===== config.mk =====
export PLATFORM = ihp-sg13g2
export DESIGN_NAME = seq_mult_param_disp
export DESIGN_NICKNAME = d
export VERILOG_FILES = /design/src/rtl/seq_mult_pkg.sv /design/src/rtl/seq_mult_param_disp_hex_scan.sv /design/src/rtl/seq_mult_param_disp.sv
export SDC_FILE = /design/constraint.sdc
export NUM_CORES = 1
export LEC_CHECK = 0
export ABC_AREA = 1
export BUFFER_PORTS_ARGS = -buffer_cell sg13g2_buf_4
export CAP_MARGIN = 40
export CORE_UTILIZATION = 39
export CTS_BUF_LIST = sg13g2_buf_8 sg13g2_buf_16
export CTS_CLUSTER_DIAMETER = 100
export DETAILED_ROUTE_END_ITERATION = 8
export PLACE_DENSITY = 0.66
export SLEW_MARGIN = 30
export SYNTH_ARGS = -nofsm -noshare
export SYNTH_HDL_FRONTEND = slang
export SYNTH_SLANG_ARGS = --single-unit

===== constraint.sdc =====
create_clock -name clk -period 4.5 [get_ports clk]
set_input_delay 0.45 -clock clk [delete_from_list [all_inputs] [get_ports clk]]
set_output_delay 0.45 -clock clk [all_outputs]
set_load 0.01 [all_outputs]

===== src/rtl/seq_mult_pkg.sv =====
// Shared definitions for the sequential multiplier with hex display.
//   state_t   : multiplier FSM state encoding
//   GLYPH     : active-low seven-segment patterns for hex digits 0..F,
//               bit 0 = segment a ... bit 6 = segment g
//   nib()     : returns hex digit i of a vector of up to 64 bits
package seq_mult_pkg;

  typedef enum logic [1:0] {
    ST_IDLE = 2'd0,
    ST_CALC = 2'd1,
    ST_FIX  = 2'd2,
    ST_DONE = 2'd3
  } state_t;

  // 0 1 2 3 4 5 6 7 8 9 A b C d E F
  localparam logic [6:0] GLYPH [0:15] = '{
    7'h40, 7'h79, 7'h24, 7'h30, 7'h19, 7'h12, 7'h02, 7'h78,
    7'h00, 7'h10, 7'h08, 7'h03, 7'h46, 7'h21, 7'h06, 7'h0E
  };

  function automatic logic [3:0] nib(input logic [63:0] v, input int unsigned i);
    return v[i*4 +: 4];
  endfunction

endpackage


===== src/rtl/seq_mult_param_disp_hex_scan.sv =====
// Time-multiplexed hex display scanner.
//   clk  : system clock
//   clr  : asynchronous active-low reset
//   vbus : NDIG hex digits, digit 0 in bits [3:0]
//   an   : digit enables, active-low, exactly one low once running
//   ca   : segments of the selected digit, active-low
module hex_scan
  import seq_mult_pkg::*;
#(
  parameter int NDIG      = 4,
  parameter int SCAN_BITS = 17
) (
  input  logic              clk,
  input  logic              clr,
  input  logic [NDIG*4-1:0] vbus,
  output logic [NDIG-1:0]   an,
  output logic [6:0]        ca
);

  localparam int IW = (NDIG > 1) ? $clog2(NDIG) : 1;

  logic [SCAN_BITS-1:0] pre;
  logic [IW-1:0]        idx;
  logic                 on;
  logic [63:0]          vext;

  always_ff @(posedge clk or negedge clr) begin
    if (!clr) begin
      pre <= '0;
      idx <= '0;
      on  <= 1'b0;
    end else begin
      on  <= 1'b1;
      pre <= pre + 1'b1;
      if (pre == '1)
        idx <= (idx == IW'(NDIG - 1)) ? '0 : idx + 1'b1;
    end
  end

  // 'on' keeps both outputs blank while in reset; the digit is driven
  // from the first cycle after release.
  always_comb begin
    int unsigned sel;
    sel  = 32'(idx);
    vext = 64'(vbus);
    an   = '1;
    ca   = '1;
    if (on) begin
      an = ~(NDIG'(1) << idx);
      ca = GLYPH[nib(vext, sel)];
    end
  end

endmodule


===== src/rtl/seq_mult_param_disp.sv =====
// Shift-add sequential multiplier (signed or unsigned per operation) with
// a scanned hex display of a, b and the held product.
//   clk  : system clock          clr  : async active-low reset
//   go   : start (IDLE only)     sgn  : 1 = two's complement operation
//   a, b : operands (W bits)     busy : operation in progress
//   done : one-cycle pulse when p updates
//   p    : held 2W-bit product
//   an   : digit enables (active-low), an[NDIG-1] leftmost
//   ca   : segments (active-low), ca[0] = a ... ca[6] = g
module seq_mult_param_disp
  import seq_mult_pkg::*;
#(
  parameter int W         = 4,
  parameter int SCAN_BITS = 17
) (
  input  logic             clk,
  input  logic             clr,
  input  logic             go,
  input  logic             sgn,
  input  logic [W-1:0]     a,
  input  logic [W-1:0]     b,
  output logic             busy,
  output logic             done,
  output logic [2*W-1:0]   p,
  output logic [W-1:0]     an,
  output logic [6:0]       ca
);

  localparam int NDIG = W;
  localparam int CW   = $clog2(W + 1);

  state_t           state;
  logic [2*W-1:0]   mcand;
  logic [W-1:0]     mplier;
  logic [2*W-1:0]   acc;
  logic [CW-1:0]    cnt;
  logic             neg;
  logic [W-1:0]     abs_a;
  logic [W-1:0]     abs_b;

  // Magnitude of -2^(W-1) wraps to 2^(W-1), which is correct as unsigned.
  always_comb begin
    abs_a = (sgn && a[W-1]) ? (~a + W'(1)) : a;
    abs_b = (sgn && b[W-1]) ? (~b + W'(1)) : b;
  end

  always_ff @(posedge clk or negedge clr) begin
    if (!clr) begin
      state  <= ST_IDLE;
      busy   <= 1'b0;
      done   <= 1'b0;
      p      <= '0;
      mcand  <= '0;
      mplier <= '0;
      acc    <= '0;
      cnt    <= '0;
      neg    <= 1'b0;
    end else begin
      case (state)
        ST_IDLE: begin
          done <= 1'b0;
          if (go) begin
            mcand  <= {{W{1'b0}}, abs_a};
            mplier <= abs_b;
            neg    <= sgn & (a[W-1] ^ b[W-1]);
            acc    <= '0;
            cnt    <= '0;
            busy   <= 1'b1;
            state  <= ST_CALC;
          end
        end
        ST_CALC: begin
          if (mplier[0])
            acc <= acc + mcand;
          mcand  <= mcand << 1;
          mplier <= mplier >> 1;
          cnt    <= cnt + 1'b1;
          if (cnt == CW'(W - 1))
            state <= ST_FIX;
        end
        ST_FIX: begin
          p     <= neg ? (~acc + (2*W)'(1)) : acc;
          busy  <= 1'b0;
          done  <= 1'b1;
          state <= ST_DONE;
        end
        ST_DONE: begin
          done  <= 1'b0;
          state <= ST_IDLE;
        end
        default: state <= ST_IDLE;
      endcase
    end
  end

  hex_scan #(
    .NDIG      (NDIG),
    .SCAN_BITS (SCAN_BITS)
  ) u_scan (
    .clk  (clk),
    .clr  (clr),
    .vbus ({a, b, p}),
    .an   (an),
    .ca   (ca)
  );

endmodule


===== ihp-sg13g2_excerpts/config.mk =====
# Some lines of ihp-sg13g2/config.mk
# The design's config.mk overrides what is set with ?=.
export DONT_USE_CELLS += \
sg13g2_lgcp_1 \
sg13g2_sighold \
sg13g2_slgcp_1 \
sg13g2_dfrbp_2
export MIN_ROUTING_LAYER    ?= Metal2
export MAX_ROUTING_LAYER    ?= Metal5

===== ihp-sg13g2_excerpts/tech.lef =====
# Some lines of ihp-sg13g2/lef/sg13g2_tech.lef
LAYER Metal1
  TYPE ROUTING ;
  DIRECTION HORIZONTAL ;
  PITCH 0.42 ;
  WIDTH 0.16 ;
END Metal1
LAYER Metal2
  TYPE ROUTING ;
  DIRECTION VERTICAL ;
  PITCH 0.48 ;
  WIDTH 0.20 ;
END Metal2
LAYER Metal3
  TYPE ROUTING ;
  DIRECTION HORIZONTAL ;
  PITCH 0.42 ;
  WIDTH 0.20 ;
END Metal3
LAYER Metal4
  TYPE ROUTING ;
  DIRECTION VERTICAL ;
  PITCH 0.48 ;
  WIDTH 0.20 ;
END Metal4
LAYER Metal5
  TYPE ROUTING ;
  DIRECTION HORIZONTAL ;
  PITCH 0.42 ;
  WIDTH 0.20 ;
END Metal5
# Some lines of ihp-sg13g2/lef/sg13g2_stdcell.lef
SITE CoreSite
  CLASS CORE ;
  SIZE 0.48 BY 3.78 ;
END CoreSite

===== ihp-sg13g2_excerpts/setRC.tcl =====
# Some lines of ihp-sg13g2/setRC.tcl
# kohm/um and pF/um, for estimates until the routed wires are extracted.
set_layer_rc -layer Metal2 -resistance 2.53519E-03 -capacitance 1.69121E-04
set_layer_rc -layer Metal3 -resistance 1.54329E-03 -capacitance 1.82832E-04
set_layer_rc -layer Metal4 -resistance 6.31424E-04 -capacitance 1.66454E-04
set_layer_rc -layer Metal5 -resistance 6.84051E-04 -capacitance 8.57431E-05
set_wire_rc -signal -resistance 2.07259E-03 -capacitance 1.73072E-04
set_wire_rc -clock -resistance 2.48603E-03 -capacitance 1.44812E-04

===== ihp-sg13g2_excerpts/cells.lib =====
/* An excerpt, not the whole library; the values are those that the flow read. It holds, for a
   selection of cell families, the type with the most instances after synthesis (run 1). It also
   covers part of the worst setup path after synthesis (run 1). Some of that path's arcs have their
   delay table, with only the index points near the path's slews and loads. Other cells, attributes
   and tables are omitted. */
/* ihp-sg13g2/lib/sg13g2_stdcell_typ_1p20V_25C.lib */
library (sg13g2_stdcell_typ_1p20V_25C) {
  delay_model : table_lookup;
  capacitive_load_unit (1,pf);
  leakage_power_unit : "1pW";
  time_unit : "1ns";
  voltage_unit : "1V";
  nom_temperature : 25;
  nom_voltage : 1.2;
  operating_conditions (sg13g2_stdcell_typ_1p20V_25C) {
    process : 1;
    temperature : 25;
    voltage : 1.2;
  }
  lu_table_template (TIMING_DELAY_7x7ds1) {
    variable_1 : input_net_transition;
    variable_2 : total_output_net_capacitance;
  }
  cell (sg13g2_dfrbpq_1) {
    area : 48.9888;
    cell_leakage_power : 510.516;
    pin (Q) {
      direction : "output";
      function : "IQ";
      max_capacitance : 0.3;
      timing () {
        related_pin : "CLK";
        timing_sense : non_unate;
        timing_type : rising_edge;
        cell_rise (TIMING_DELAY_7x7ds1) {
          index_1 ("0.0186, 0.0966");
          index_2 ("0.001, 0.0234");
          values ( \
            "0.156312, 0.221556", \
            "0.193883, 0.259702" \
          );
        }
      }
    }
    pin (CLK) {
      direction : "input";
      capacitance : 0.00276968;
    }
    pin (D) {
      direction : "input";
      capacitance : 0.00141962;
    }
    pin (RESET_B) {
      direction : "input";
      capacitance : 0.00508666;
    }
    ff (IQ,IQN) {
      clear : "RESET_B'";
      clocked_on : "CLK";
      next_state : "D";
    }
  }
  cell (sg13g2_inv_1) {
    area : 5.4432;
    cell_leakage_power : 63.0032;
    pin (Y) {
      direction : "output";
      function : "!(A)";
      max_capacitance : 0.3;
    }
    pin (A) {
      direction : "input";
      capacitance : 0.00286745;
    }
  }
  cell (sg13g2_nand2_1) {
    area : 7.2576;
    cell_leakage_power : 81.2456;
    pin (Y) {
      direction : "output";
      function : "!(A*B)";
      max_capacitance : 0.3;
    }
    pin (A) {
      direction : "input";
      capacitance : 0.00288593;
    }
    pin (B) {
      direction : "input";
      capacitance : 0.00297812;
    }
  }
  cell (sg13g2_nand3_1) {
    area : 9.072;
    pin (Y) {
      direction : "output";
      function : "!(A*B*C)";
      max_capacitance : 0.3;
      timing () {
        related_pin : "A";
        timing_sense : negative_unate;
        timing_type : combinational;
        cell_fall (TIMING_DELAY_7x7ds1) {
          index_1 ("0.0186, 0.0966, 0.174, 0.3294");
          index_2 ("0.001, 0.0234, 0.039");
          values ( \
            "0.0439296, 0.180243, 0.273306", \
            "0.0694206, 0.217081, 0.310674", \
            "0.0856332, 0.252329, 0.347774", \
            "0.108146, 0.311207, 0.416124" \
          );
        }
      }
    }
    pin (A) {
      direction : "input";
      capacitance : 0.00287977;
    }
    pin (B) {
      direction : "input";
      capacitance : 0.00300949;
    }
    pin (C) {
      direction : "input";
      capacitance : 0.00297917;
    }
  }
  cell (sg13g2_nand4_1) {
    area : 10.8864;
    pin (Y) {
      direction : "output";
      function : "!(A*B*C*D)";
      max_capacitance : 0.3;
      timing () {
        related_pin : "A";
        timing_sense : negative_unate;
        timing_type : combinational;
        cell_fall (TIMING_DELAY_7x7ds1) {
          index_1 ("0.0966, 0.174");
          index_2 ("0.001, 0.0234");
          values ( \
            "0.0832838, 0.269501", \
            "0.101703, 0.302745" \
          );
        }
      }
    }
    pin (A) {
      direction : "input";
      capacitance : 0.00287103;
    }
    pin (B) {
      direction : "input";
      capacitance : 0.00301034;
    }
    pin (C) {
      direction : "input";
      capacitance : 0.00302907;
    }
    pin (D) {
      direction : "input";
      capacitance : 0.00299934;
    }
  }
  cell (sg13g2_nor2_1) {
    area : 7.2576;
    cell_leakage_power : 82.9235;
    pin (Y) {
      direction : "output";
      function : "!(A+B)";
      max_capacitance : 0.3;
    }
    pin (A) {
      direction : "input";
      capacitance : 0.00304068;
    }
    pin (B) {
      direction : "input";
      capacitance : 0.00291906;
    }
  }
  cell (sg13g2_nor2b_1) {
    area : 9.072;
    pin (Y) {
      direction : "output";
      function : "!(A+!B_N)";
      max_capacitance : 0.3;
      timing () {
        related_pin : "B_N";
        timing_sense : positive_unate;
        timing_type : combinational;
        cell_fall (TIMING_DELAY_7x7ds1) {
          index_1 ("0.0966, 0.174");
          index_2 ("0.001, 0.0234, 0.039");
          values ( \
            "0.0923238, 0.147495, 0.182569", \
            "0.113054, 0.169206, 0.204346" \
          );
        }
      }
    }
    pin (A) {
      direction : "input";
      capacitance : 0.00292348;
    }
    pin (B_N) {
      direction : "input";
      capacitance : 0.00226593;
    }
  }
  cell (sg13g2_nor3_2) {
    area : 16.3296;
    pin (Y) {
      direction : "output";
      function : "!(A+B+C)";
      max_capacitance : 0.6;
      timing () {
        related_pin : "C";
        timing_sense : negative_unate;
        timing_type : combinational;
        cell_rise (TIMING_DELAY_7x7ds1) {
          index_1 ("0.0186, 0.0966, 0.174, 0.3294");
          index_2 ("0.001, 0.0468");
          values ( \
            "0.0462979, 0.253526", \
            "0.0695274, 0.282839", \
            "0.0837911, 0.313448", \
            "0.103388, 0.372808" \
          );
        }
      }
    }
    pin (A) {
      direction : "input";
      capacitance : 0.00575969;
    }
    pin (B) {
      direction : "input";
      capacitance : 0.0057518;
    }
    pin (C) {
      direction : "input";
      capacitance : 0.00557185;
    }
  }
  cell (sg13g2_o21ai_1) {
    area : 9.072;
    cell_leakage_power : 126.64;
    pin (Y) {
      direction : "output";
      function : "!((A1+A2)*B1)";
      max_capacitance : 0.3;
    }
    pin (A1) {
      direction : "input";
      capacitance : 0.00337155;
    }
    pin (A2) {
      direction : "input";
      capacitance : 0.0033406;
    }
    pin (B1) {
      direction : "input";
      capacitance : 0.00320963;
    }
  }
}

* After elaboration in Yosys (flattened, before gate mapping)
Memory sizes are Yosys's and may differ from the RTL's. Index checks and enable logic that the tools add are counted.
Storage, ports and cells: bits in read-only memories 112, word-level logic and storage cells 74, register bits after elaboration 56, output and inout bits 21, memories kept 1, bits of input ports 12
Memory list:
- (no name shown) | depth 16, bits a word 7, read ports 1, clocked after memory_dff 0, write ports 0, RTL line seq_mult_param_disp_hex_scan.sv:50 | ca = GLYPH[nib(vext, sel)];
Cells by class: equality and inequality tests 9, order comparisons 1, add/subtract/negate cells 7, shift-type cells 2, mux-type cells 23, bitwise logic cells 7, reductions and logical operators 12
Operators with widths (number):
- $shiftx A64 B5 Y4 | 1
- $mux W8 | 4
- $pmux W8 S2 | 2
- $mux W7 | 3
- $add A17 B1 Y17 const B | 1
- $eq A17 B17 Y1 const B | 1
- $mux W4 | 4
- $not A4 Y4 | 3
- $add A4 B1 Y4 const B | 2
- $add A8 B1 Y8 const B | 1
- $add A8 B8 Y8 | 1
- $not A8 Y8 | 1
- $pmux W2 S4 | 1
- $pmux W4 S2 | 1
- $reduce_and A2 Y1 | 4
- $eq A2 B2 Y1 const B | 3
- $mux W2 | 3
- $ne A2 B2 Y1 const B | 3
- $pmux W3 S2 | 1
- $reduce_bool A2 Y1 | 3
- $ge A5 B5 Y1 const B | 1
- $not A4 Y5 | 1
- $pmux W1 S2 | 2
- $shl A1 B2 Y4 const A | 1
- other kinds (12) | 13

* Depth between registers and ports, before layout
Gate-level depths: netlist (run 1).
depth in word-level cells 6, mapped depth 15, mapped depth without buffers 15

* By module
From an unflattened synthesis (run 1), not the netlist that was laid out.
Second synthesis, totals: cells, all modules 362, area, all modules 5395.8 um^2
By module, submodules not included:
- seq_mult_param_disp | seq. area each 1763.6 um^2, area each 3414.6 um^2, instances 1, cells each 230
- hex_scan | seq. area each 979.8 um^2, area each 1981.2 um^2, instances 1, cells each 132

* Worst setup path before layout (run 1)
OpenSTA, ideal clock, no wires.
path kind flip-flop to flip-flop, start reg u_scan.pre[0], end reg u_scan.pre[16], clock period less this slack 1.587 ns, data required time 4.382 ns, path slack 2.913 ns, arrival 1.468 ns, stages on the path, launching flop included 9, path through dfrbpq_1 -> nand3_1 -> nor3_2 -> nand4_1 -> nor3_2 -> nand4_1 -> nor3_2 -> nand3_1 -> nor2b_1
On the way: word-level cells in the longest chain between the ends 1
RTL lines:
- from (decl) | RTL line seq_mult_param_disp_hex_scan.sv:22 | logic [SCAN_BITS-1:0] pre;
- from (signal assigned) | RTL line seq_mult_param_disp_hex_scan.sv:34 | pre <= pre + 1'b1;
- $add A17 B1 Y17 | RTL line seq_mult_param_disp_hex_scan.sv:34
No other way between the ends. A chain may end at the register's enable or synchronous reset.

* Worst setup path after layout (run 1)
start reg u_scan.idx[0], end out ca[6]
On the way: word-level cells in the longest chain between the ends 6
RTL lines:
- from (decl) | RTL line seq_mult_param_disp_hex_scan.sv:23 | logic [IW-1:0] idx;
- from (signal assigned) | RTL line seq_mult_param_disp_hex_scan.sv:36 | idx <= (idx == IW'(NDIG - 1)) ? '0 : idx + 1'b1;
- $shiftx A64 B5 Y4 | RTL line seq_mult_pkg.sv:22 | return v[i*4 +: 4];
- $not A4 Y5 (implied by the code) | RTL line seq_mult_param_disp_hex_scan.sv:50
- $mem_v2 Z16 W7
- $mux W7 (implied by the code) (2 in series) | RTL line seq_mult_param_disp_hex_scan.sv:50
- $mux W7 | RTL line seq_mult_param_disp_hex_scan.sv:48 | if (on) begin
- to (decl) | RTL line seq_mult_param_disp.sv:26 | output logic [6:0] ca
No other way between the ends. The select of a mux whose other input is x is not followed.

* Cells and area after synthesis (run 1), for the excerpt's cell types
Cells by type:
- nand2_1 | number 68, area 493.5 um^2
- dfrbpq_1 | number 56, area 2743.4 um^2
- inv_1 | number 53, area 288.5 um^2
- o21ai_1 | number 34, area 308.4 um^2
- nor2_1 | number 32, area 232.2 um^2
- nand3_1 | number 20, area 181.4 um^2
- nor2b_1 | number 9, area 81.6 um^2
- nand4_1 | number 4, area 43.5 um^2
- nor3_2 | number 3, area 49.0 um^2
- types not in the excerpt (11) | number 83, area 937.8 um^2
- all cells | number 362, area 5359.5 um^2

* Cell delays on the worst setup path before layout (run 1)
OpenSTA, ideal clock, no wires.
Launch: path kind flip-flop to flip-flop, clock arrival at the launching flip-flop 0.0000 ns
Arc by arc:
- dfrbpq_1 | pins CLK->Q, edges rise->rise, input slew 0.0000 ns, fanout 4, output load 0.0146 pF, arc delay 0.1870 ns
- nand3_1 | pins A->Y, edges rise->fall, input slew 0.0695 ns, fanout 4, output load 0.0159 pF, arc delay 0.1559 ns
- nor3_2 | pins C->Y, edges fall->rise, input slew 0.1556 ns, fanout 4, output load 0.0140 pF, arc delay 0.1447 ns
- nand4_1 | pins A->Y, edges rise->fall, input slew 0.1400 ns, fanout 3, output load 0.0136 pF, arc delay 0.2032 ns
- nor3_2 | pins C->Y, edges fall->rise, input slew 0.1936 ns, fanout 4, output load 0.0140 pF, arc delay 0.1531 ns
- nand4_1 | pins A->Y, edges rise->fall, input slew 0.1452 ns, fanout 3, output load 0.0136 pF, arc delay 0.2050 ns
- nor3_2 | pins C->Y, edges fall->rise, input slew 0.1943 ns, fanout 6, output load 0.0199 pF, arc delay 0.1834 ns
- nand3_1 | pins A->Y, edges rise->fall, input slew 0.1786 ns, fanout 3, output load 0.0079 pF, arc delay 0.1382 ns
- nor2b_1 | pins B_N->Y, edges fall->fall, input slew 0.1130 ns, fanout 1, output load 0.0014 pF, arc delay 0.0978 ns
At the end point: arrival 1.4682 ns, data required time 4.3816 ns, path slack 2.9134 ns

==> results of run 1 <==
-- worst min-delay path by stage --
stage,end,slack (ns),cells after the start
3_3_place_gp,u_scan.pre[7],0.27,1
2_1_floorplan,u_scan.pre[12],0.26,1
4_1_cts,u_scan.pre[12],0.28,1
6_report,u_scan.pre[12],0.28,1
5_1_grt,u_scan.pre[12],0.28,1
3_5_place_dp,u_scan.pre[12],0.27,1
-- cell type report --
cell class                 count  share of cell area (%)
timing repair buffer          47                    9.39
sequential                    56                    44.9
multi-input combinational    247                    37.4
tie                            1                   0.119
clock buffer                   9                    3.47
inverter                      53                    4.72
-- worst max-delay path, delay by kind of cell (launching register included) --
family	cells	cell delay, ns
AOI/OAI and AO/OA	1	0.12
buffers and inverters	4	0.31
DFF	1	0.24
and+or+nand+nor	6	0.60
-- per-stage QoR --
stage,total power (µW),hold WS (ns),area (µm²),setup slack [ns]
after floorplan,1270,0.256,5360,2.91
after global routing,1850,0.284,6110,2.40
after detailed placement,1490,0.269,5900,2.65
after CTS,1750,0.281,6110,2.57
after global placement,1470,0.268,5900,2.71
final,1730,0.278,6110,2.60
-- sequential cells by signal, indices dropped and copies added (netlist names) --
register / count
u_scan.idx: 2
p: 8
state: 2
u_scan.pre: 17
cnt: 3
neg: 1
mcand: 8
done: 1
mplier: 4
busy: 1
acc: 8
u_scan.on: 1
-- per-layer routing --
metal / global-route usage, % / share of wire (%) / vias up
Metal2: 15.0 / 54 / 1050
Metal4: 0 / 1.3 / 0
Metal5: 0 / 0 / -
Metal1: - / - / 1333
Metal3: 8.91 / 44 / 30
-- cell usage after synthesis, types with 3 or more instances --
cell,n,area (µm²)
a21o_1,5,63.5
dfrbpq_1,56,2740
nand3b_1,5,63.5
inv_1,53,288
buf_1,5,36.3
nor3_2,3,49.0
a21oi_1,29,263
nor2_1,32,232
nor2b_1,9,81.6
o21ai_1,34,308
nand2_1,68,494
a22oi_1,6,65.1
xor2_1,11,160
nand3_1,20,181
xnor2_1,15,218
nand4_1,4,43.5
-- power groups by stage --
| stage | logic (µW) | registers (µW) | clock network [µW] |
|---|---|---|---|
| 5_1_grt | 617 | 954 | 284 |
| 2_1_floorplan | 343 | 928 | 0 |
| 3_5_place_dp | 540 | 945 | 0 |
| 6_report | 538 | 937 | 258 |
| 4_1_cts | 542 | 941 | 264 |
| 3_3_place_gp | 527 | 945 | 0 |
-- kinds of logic (layout without fill, tap and decap cells) --
| family | after synthesis | in the layout | synth area share [%] |
|---|---|---|---|
| buffers and inverters | 58 | 109 | 6.06 |
| xor gates and xnor gates | 26 | 26 | 7.04 |
| AOI/OAI and AO/OA | 74 | 74 | 13.1 |
| other | 1 | 1 | 0.135 |
| DFF | 56 | 56 | 51.2 |
| and+or+nand+nor | 147 | 147 | 22.5 |
==> metrics.yaml, run 1 <==
post_drt_via_cell_ratio: 5.84
clkPwrFrac_pct: 14.9
yosysSeqAreaShare_pct: 51.2
hold_start: "u_scan.pre[12]"
route.vias.total: 2413
max_stage_delay_ns: 0.24
grt_start_max_net_pins: 9
core_mm2: 0.0132
htree_levels: 3
avgSynthCellArea_um2: 14.8
netlist_instances: 362
path_cells: "inv_1 > nor2_1 > a22oi_1 > nand3b_1 > inv_1 > nor2_1 > nor2_1 > inv_1 > nand3b_1 > nand3_1 > buf_4"
ys_types: 20
p_switching_uw: 493
critPathRequiredTime_ns: 4.05
final_max_slew_viol_count: 0
r2r-start: "u_scan.pre[0]"
cts_hold_buf: 0
diodes: 0
combPwrFrac_pct: 31.0
grt_usage_pct: 5.80
final_util_pct: 46.2
die_w_um: 152
path_max_fanout: 7
fp.dieH_um: 152
n_fill_cell: 813
grt_pass1_vias: 2585
switching_share_pct: 28.5
place_inst: 404
wl_per_cell_um: 22.4
multiInputGateArea_mm2: 0.00228
criticalPathCategory: "reg2out"
grt_first_pass_wirelength_um: 15800
clk_path_buf_depth: 2
worst_path_max_delay_cell: "dfrbpq_1"
place.gp.congestion: 0.485
yosys_warnings: 1
antenna_found_initial: 0
pwr-share-seq_pct: 54.1
synth_flop_cell: "dfrbpq_1"
final_cell_mix: "68 x nand2_1, 56 x dfrbpq_1, 53 x inv_1, 34 x o21ai_1"
post-route-period-util_pct: 42.3
cts_buffers: 9
cts.repair.resized: 0
drive_above_1_share_pct: 10.7
slew-limit-headroom_pct: 88.6
post-cts-setup-buffers: 0
cp-start-kind: "flip-flop"
min_period_ns: 1.90
io_pins: 33
finalNonFillerCells: 413
critPathCaptureType: "primary output"
power_density_mw_per_mm2: 284
metal2_length_um: 5040
ir_worst_vdd_uv: 4430
worst_slew_pin_slew_ns: 0.287
hpwl_um: 7460
min_path_type: "reg2reg"
power.internal_uw: 1240
drtIter0Drc: 140
tap_cells: 0
portBuffers: 32
skew_ns: 0.00192
dieArea_mm2: 0.0232
cts.clk_slew.worst_paths_ns: 0.03
r2r_slack_ns: 2.69
rsz0062_at_grt: "no"
r2r_cells: 8
wl_um: 9250
register_area_mm2: 0.00274
drv_fanout: 0
nets: 427
start_util_pct: 40.5
syn-num-nets: 374
hold_viol: 0
drv_cap: 0
crit_end: "ca[6]"
firstDrtPassIters: 5
metal4_length_um: 117
clk_latency_ns: 0.17
crit_start: "u_scan.idx[0]"
metal3_length_um: 4090
finalSetupViolations: 0
fmax_mhz: 526
syn_area_mm2: 0.00536
worst-endpoint-arrival_ns: 1.45
grt-ovfl-total: 0
tns_ns: 0
power_leakage_uw: 0.472
layout_commonest_cell: "nand2_1"
area_growth_pct: 14.0
cts_tree: "done"
drc: 0
ys_seq_elements: 56
cts_sinks: 56
ant_nets: 0
clockRootBuffer: "buf_8"
status: "finished clean"
regToRegEndpoint: "u_scan.pre[16]"
row_count: 30
(Power assumes the default switching activity.)
==> inputs of run 2 (changes only) <==
ABC_AREA = 0   (was 1)
PLACE_DENSITY = 0.65   (was 0.66)
clock period = 2 ns   (was 4.5 ns; I/O delays follow)
==> run 2 against run 1 <==
Wire length fell by 0.22%. First-iteration DRC count is 2.9% higher. Cell count is 1.2% lower. Flip-flop and latch count did not move. Critical path depth shrank 3. Combinational power grew to 2.7 times the previous value. Critical path type unchanged. Critical endpoint is now ca[3]. Largest cell class unchanged. Highest routed layer unchanged.
==> metrics.yaml, run 2 <==
ant_nets: 0
clk_path_buf_depth: 2
yosysSeqAreaShare_pct: 47.6
status: "finished clean"
cts_buffers: 9
avgSynthCellArea_um2: 16.2
finish.instance_area_mm2: 0.00650
final_cell_mix: "56 x dfrbpq_1, 41 x nand2_1, 37 x o21ai_1, 32 x buf_4"
syn-num-nets: 368
place.gp.congestion: 0.446
power_density_mw_per_mm2: 642
htree_levels: 3
placed_cell_area_mm2: 0.00629
wl_um: 9230
nets: 422
clockRootBuffer: "buf_8"
r2r_slack_ns: 0.46
fp.dieH_um: 157
worst-endpoint-arrival_ns: 1.45
finalSetupViolations: 0
rsz0062_at_grt: "no"
post-route-period-util_pct: 82.3
grt_usage_pct: 5.41
cts_tree: "done"
min_period_ns: 1.65
route.vias.total: 2479
final.setup.worst_slack_ns: 0.354
largest_register_ffs: 17
ys_types: 30
yosysTopAreaCell: "dfrbpq_1"
ir_worst_vdd_uv: 7790
post-cts-setup-buffers: 0
synth_flop_cell: "dfrbpq_1"
grt_pass1_vias: 2633
dieArea_mm2: 0.0245
n_fill_cell: 838
power_leakage_uw: 0.514
cts_sinks: 56
final_max_slew_viol_count: 0
grt_first_pass_wirelength_um: 15500
diodes: 0
start_util_pct: 40.7
fmax_mhz: 607
drv_cap: 0
area_growth_pct: 12.7
antenna_found_initial: 0
metal2_length_um: 4680
wl_per_cell_um: 22.6
yosys-top-cells-area: "dfrbpq_1 48%, o21ai_1 5.8%, xnor2_1 5.5%"
synth_most_common_cell: "dfrbpq_1"
path_max_fanout: 7
synth_common_cells: "56 x dfrbpq_1, 41 x nand2_1, 37 x o21ai_1, 27 x inv_1, 22 x xnor2_1"
portBuffers: 32
cts.repair.resized: 0
tns_ns: 0
hpwl_um: 7390
worst_slew_pin_slew_ns: 0.379
pre_cts_ws_ns: 0.473
layout_commonest_cell: "dfrbpq_1"
metal4_length_um: 134
path_cells: "buf_1 > mux4_1 > buf_1 > nor3_1 > a21oi_1 > and2_1 > o21ai_1 > buf_4"
final_util_pct: 45.9
critPathRequiredTime_ns: 1.80
yosys_warnings: 1
drc: 0
io_pins: 33
cp_top_family: "buffers and inverters"
grt-ovfl-total: 0
firstDrtPassIters: 4
skew_ns: 0.00216
drtIter0Drc: 144
netlist_instances: 356
drv_fanout: 0
ys_seq_elements: 56
syn_area_mm2: 0.00577
cts_hold_buf: 0
drive_above_1_share_pct: 10.8
die_w_um: 157
grt_start_max_net_pins: 9
core_mm2: 0.0142
tap_cells: 0
critPathCaptureType: "primary output"
min_path_type: "in2async"
top_register: "u_scan.pre"
cp-start-kind: "flip-flop"
crit_buf_inv: 3
row_count: 31
cts.clk_slew.worst_paths_ns: 0.03
worst_path_max_delay_cell: "dfrbpq_1"
max_stage_delay_ns: 0.25
criticalPathCategory: "reg2out"
netlist.area_leader.share_pct: 47.6
cp_common_cell: "buf_1"
post_drt_via_cell_ratio: 6.08
metal3_length_um: 4420
slew-limit-headroom_pct: 84.9
hold_viol: 0
clk_latency_ns: 0.17
[run 2: changes by cell type after synthesis, moves of 6 or more]
cell and change:
xnor2_1 +7, nand2b_1 +6, nand2_1 -27, a21oi_1 -19, a22oi_1 +11, nor2_1 -13
a221oi_1 +6, mux2_1 +6, buf_1 +9, inv_1 -26, and2_1 +9
[run 2: worst register-to-register path, stage delays in order, from the launching register on]
cell	delay, ns
dfrbpq_1	0.23
and4_1	0.20
and3_2	0.18
and4_1	0.25
nand4_1	0.23
nor3_2	0.16
nand2_2	0.08
xnor2_1	0.09
[run 2: path summary, 6_finish.rpt]
check                      depth (start not counted)       endpoint           from
max                                                8          ca[3]  u_scan.idx[0]
min reg2reg                                        1  u_scan.pre[8]  u_scan.pre[8]
min in group clk                                   3       state[0]             go
max reg2reg                                        7  u_scan.idx[1]  u_scan.pre[0]
min                                                1  u_scan.pre[8]            clr
max in group asynchronous                          4           done            clr
[run 2: cell families after synthesis]
logic type      synth area share (%)
simple gates                    20.1
xor+xnor                        9.56
buf+inv                         4.97
mux                             4.53
flops                           47.6
compound gates                  13.2
other cells                    0.126
[run 2: area by class of cell]
class	count	area (µm²)	area share, %
multi-input cells	256	2730	42.0
tie cells	1	7.26	0.112
inverters	27	147	2.26
flip-flops and latches	56	2740	42.2
repair buffers	59	660	10.2
clock buffers	9	212	3.26
[run 2: metrics by stage]
step	total power (µW)	hold slack, ns	cells
final	4170	0.236	408
after global routing	4450	0.218	408
after floorplan	3140	0.259	356
after global placement	3570	0.270	399
after CTS	4200	0.227	408
after detailed placement	3610	0.274	399
[run 2: routing by layer]
metal,GRT usage [%],part of all wire (%),vias to the layer above
Metal1,-,-,1366
Metal2,12.8,51,1087
Metal3,9.17,48,26
Metal4,0,1.5,0
Metal5,0,0,-
[run 2: report_power, final]
group / total [µW] / internal (µW) / switching [µW]
sequential: 2160 / 1950 / 209
clock: 575 / 331 / 244
combinational: 1440 / 676 / 764
==> inputs of run 3 (changes only) <==
PLACE_DENSITY = 0.68   (was 0.65)
clock period = 1.4 ns   (was 2 ns; I/O delays follow)
==> run 3 against run 2 <==
The run now ends with setup timing unresolved. Die area unchanged. First-iteration DRC count shrank 26%. Sequential power is 43% higher. Flip-flop and latch count is the same. Via count increased by 6.7%. Utilization increased by 2.0 points. Clock-buffer cell count stayed put. Critical path type unchanged. Combinational power is 56% higher. Critical endpoint is now ca[0].
==> metrics.yaml, run 3 (synthesized netlist as in run 2, its figures left out) <==
cp-start-kind: "flip-flop"
critPathCaptureType: "primary output"
criticalPathCategory: "reg2out"
skew_ns: 0.00242
grt_usage_pct: 5.56
antenna_found_initial: 0
cts_tree: "done"
min_period_ns: 1.41
drtIter0Drc: 106
slew-limit-headroom_pct: 87.6
placed_cell_area_mm2: 0.00633
drv_cap: 0
largest_register_ffs: 17
final.setup.worst_slack_ns: -0.00804
worst-endpoint-arrival_ns: 1.27
path_cells: "mux4_1 > buf_1 > nor2b_2 > and2_2 > o21ai_1 > nand3_1 > buf_4"
grt_first_pass_wirelength_um: 15900
grt_start_max_net_pins: 9
grt-ovfl-total: 0
route.vias.total: 2646
final_util_pct: 47.9
max_stage_delay_ns: 0.30
drive_above_1_share_pct: 16.2
area_growth_pct: 17.7
power_leakage_uw: 0.502
critPathRequiredTime_ns: 1.26
diodes: 0
post-route-period-util_pct: 101
core_mm2: 0.0142
finalSetupViolations: 4
cts_sinks: 56
die_w_um: 157
cp_top_family: "multiplexers"
power_density_mw_per_mm2: 911
rsz0062_at_grt: "yes"
hpwl_um: 7480
final_cell_mix: "47 x dfrbpq_1, 47 x buf_1, 40 x nand2_1, 37 x o21ai_1, 33 x buf_4"
finish.instance_area_mm2: 0.00679
grt_pass1_vias: 2624
crit_buf_inv: 2
cts_buffers: 9
htree_levels: 3
place.gp.congestion: 0.451
fp.dieH_um: 157
min_path_type: "in2async"
post_drt_via_cell_ratio: 6.05
nets: 451
wl_um: 9920
final_max_slew_viol_count: 0
clk_path_buf_depth: 2
firstDrtPassIters: 4
worst_path_max_delay_cell: "mux4_1"
row_count: 31
start_util_pct: 40.7
ant_nets: 0
top_register: "u_scan.pre"
drv_fanout: 0
drc: 0
dieArea_mm2: 0.0245
wl_per_cell_um: 22.7
portBuffers: 32
status: "finished, violations left"
clk_latency_ns: 0.17
ir_worst_vdd_uv: 7940
path_max_fanout: 5
whs_ns: 0.160
worst_slew_pin_slew_ns: 0.310
hold_viol: 0
io_pins: 33
fmax_mhz: 710
n_fill_cell: 819
cts.clk_slew.worst_paths_ns: 0.03
clockRootBuffer: "buf_8"
violations: "setup timing"
tap_cells: 0
-- run 3: worst paths after layout --
check	from	to	slack [ns]	cells past startpoint
min reg2reg	u_scan.pre[5]	u_scan.pre[5]	0.28	1
min	clr	u_scan.pre[13]	0.16	1
min in group clk	go	state[0]	0.18	3
max in group asynchronous	clr	u_scan.pre[0]	0.76	3
max reg2reg	acc[1]	acc[5]	0.04	8
max	u_scan.idx[1]	ca[0]	-0.008	7
-- run 3: what timing repair did --
| item | in CTS | in global routing |
|---|---|---|
| pin swaps | 0 | 13 |
| hold buffers | 0 | 0 |
| endpoints found under the setup margin | 8 | 14 |
| setup buffers | 10 | 15 |
| resized for setup | 3 | 20 |
-- run 3: report_power, final --
group | total [µW] | switching [µW] | internal [µW]
Clock | 840 | 367 | 473
Sequential | 3090 | 299 | 2790
Combinational | 2250 | 1160 | 1100
-- run 3: stage by stage --
step | worst slack (ns) | setup TNS [ns] | power, µW | cells
after floorplan | 0.0171 | 0 | 4480 | 356
after global placement | 0.0521 | 0 | 5140 | 403
after detailed placement | 0.00366 | 0 | 5200 | 403
after CTS | -0.000819 | -0.000819 | 6100 | 422
after global routing | -0.104 | -0.664 | 6590 | 437
final | -0.00804 | -0.0196 | 6190 | 437
-- run 3: layout make-up --
cell class	instances	area, µm²	share of cell area (%)
tie cells	1	7.26	0.107
repair buffers	88	893	13.1
clock buffers	9	212	3.13
flip-flops and latches	56	2760	40.6
multi-input cells	256	2770	40.8
inverters	27	147	2.16
-- run 3: metal layers --
metal	GRT usage (%)	routed length, µm	vias up
Metal5	0	0	-
Metal4	0	212	0
Metal3	9.34	4610	50
Metal2	13.3	5090	1167
Metal1	-	-	1429
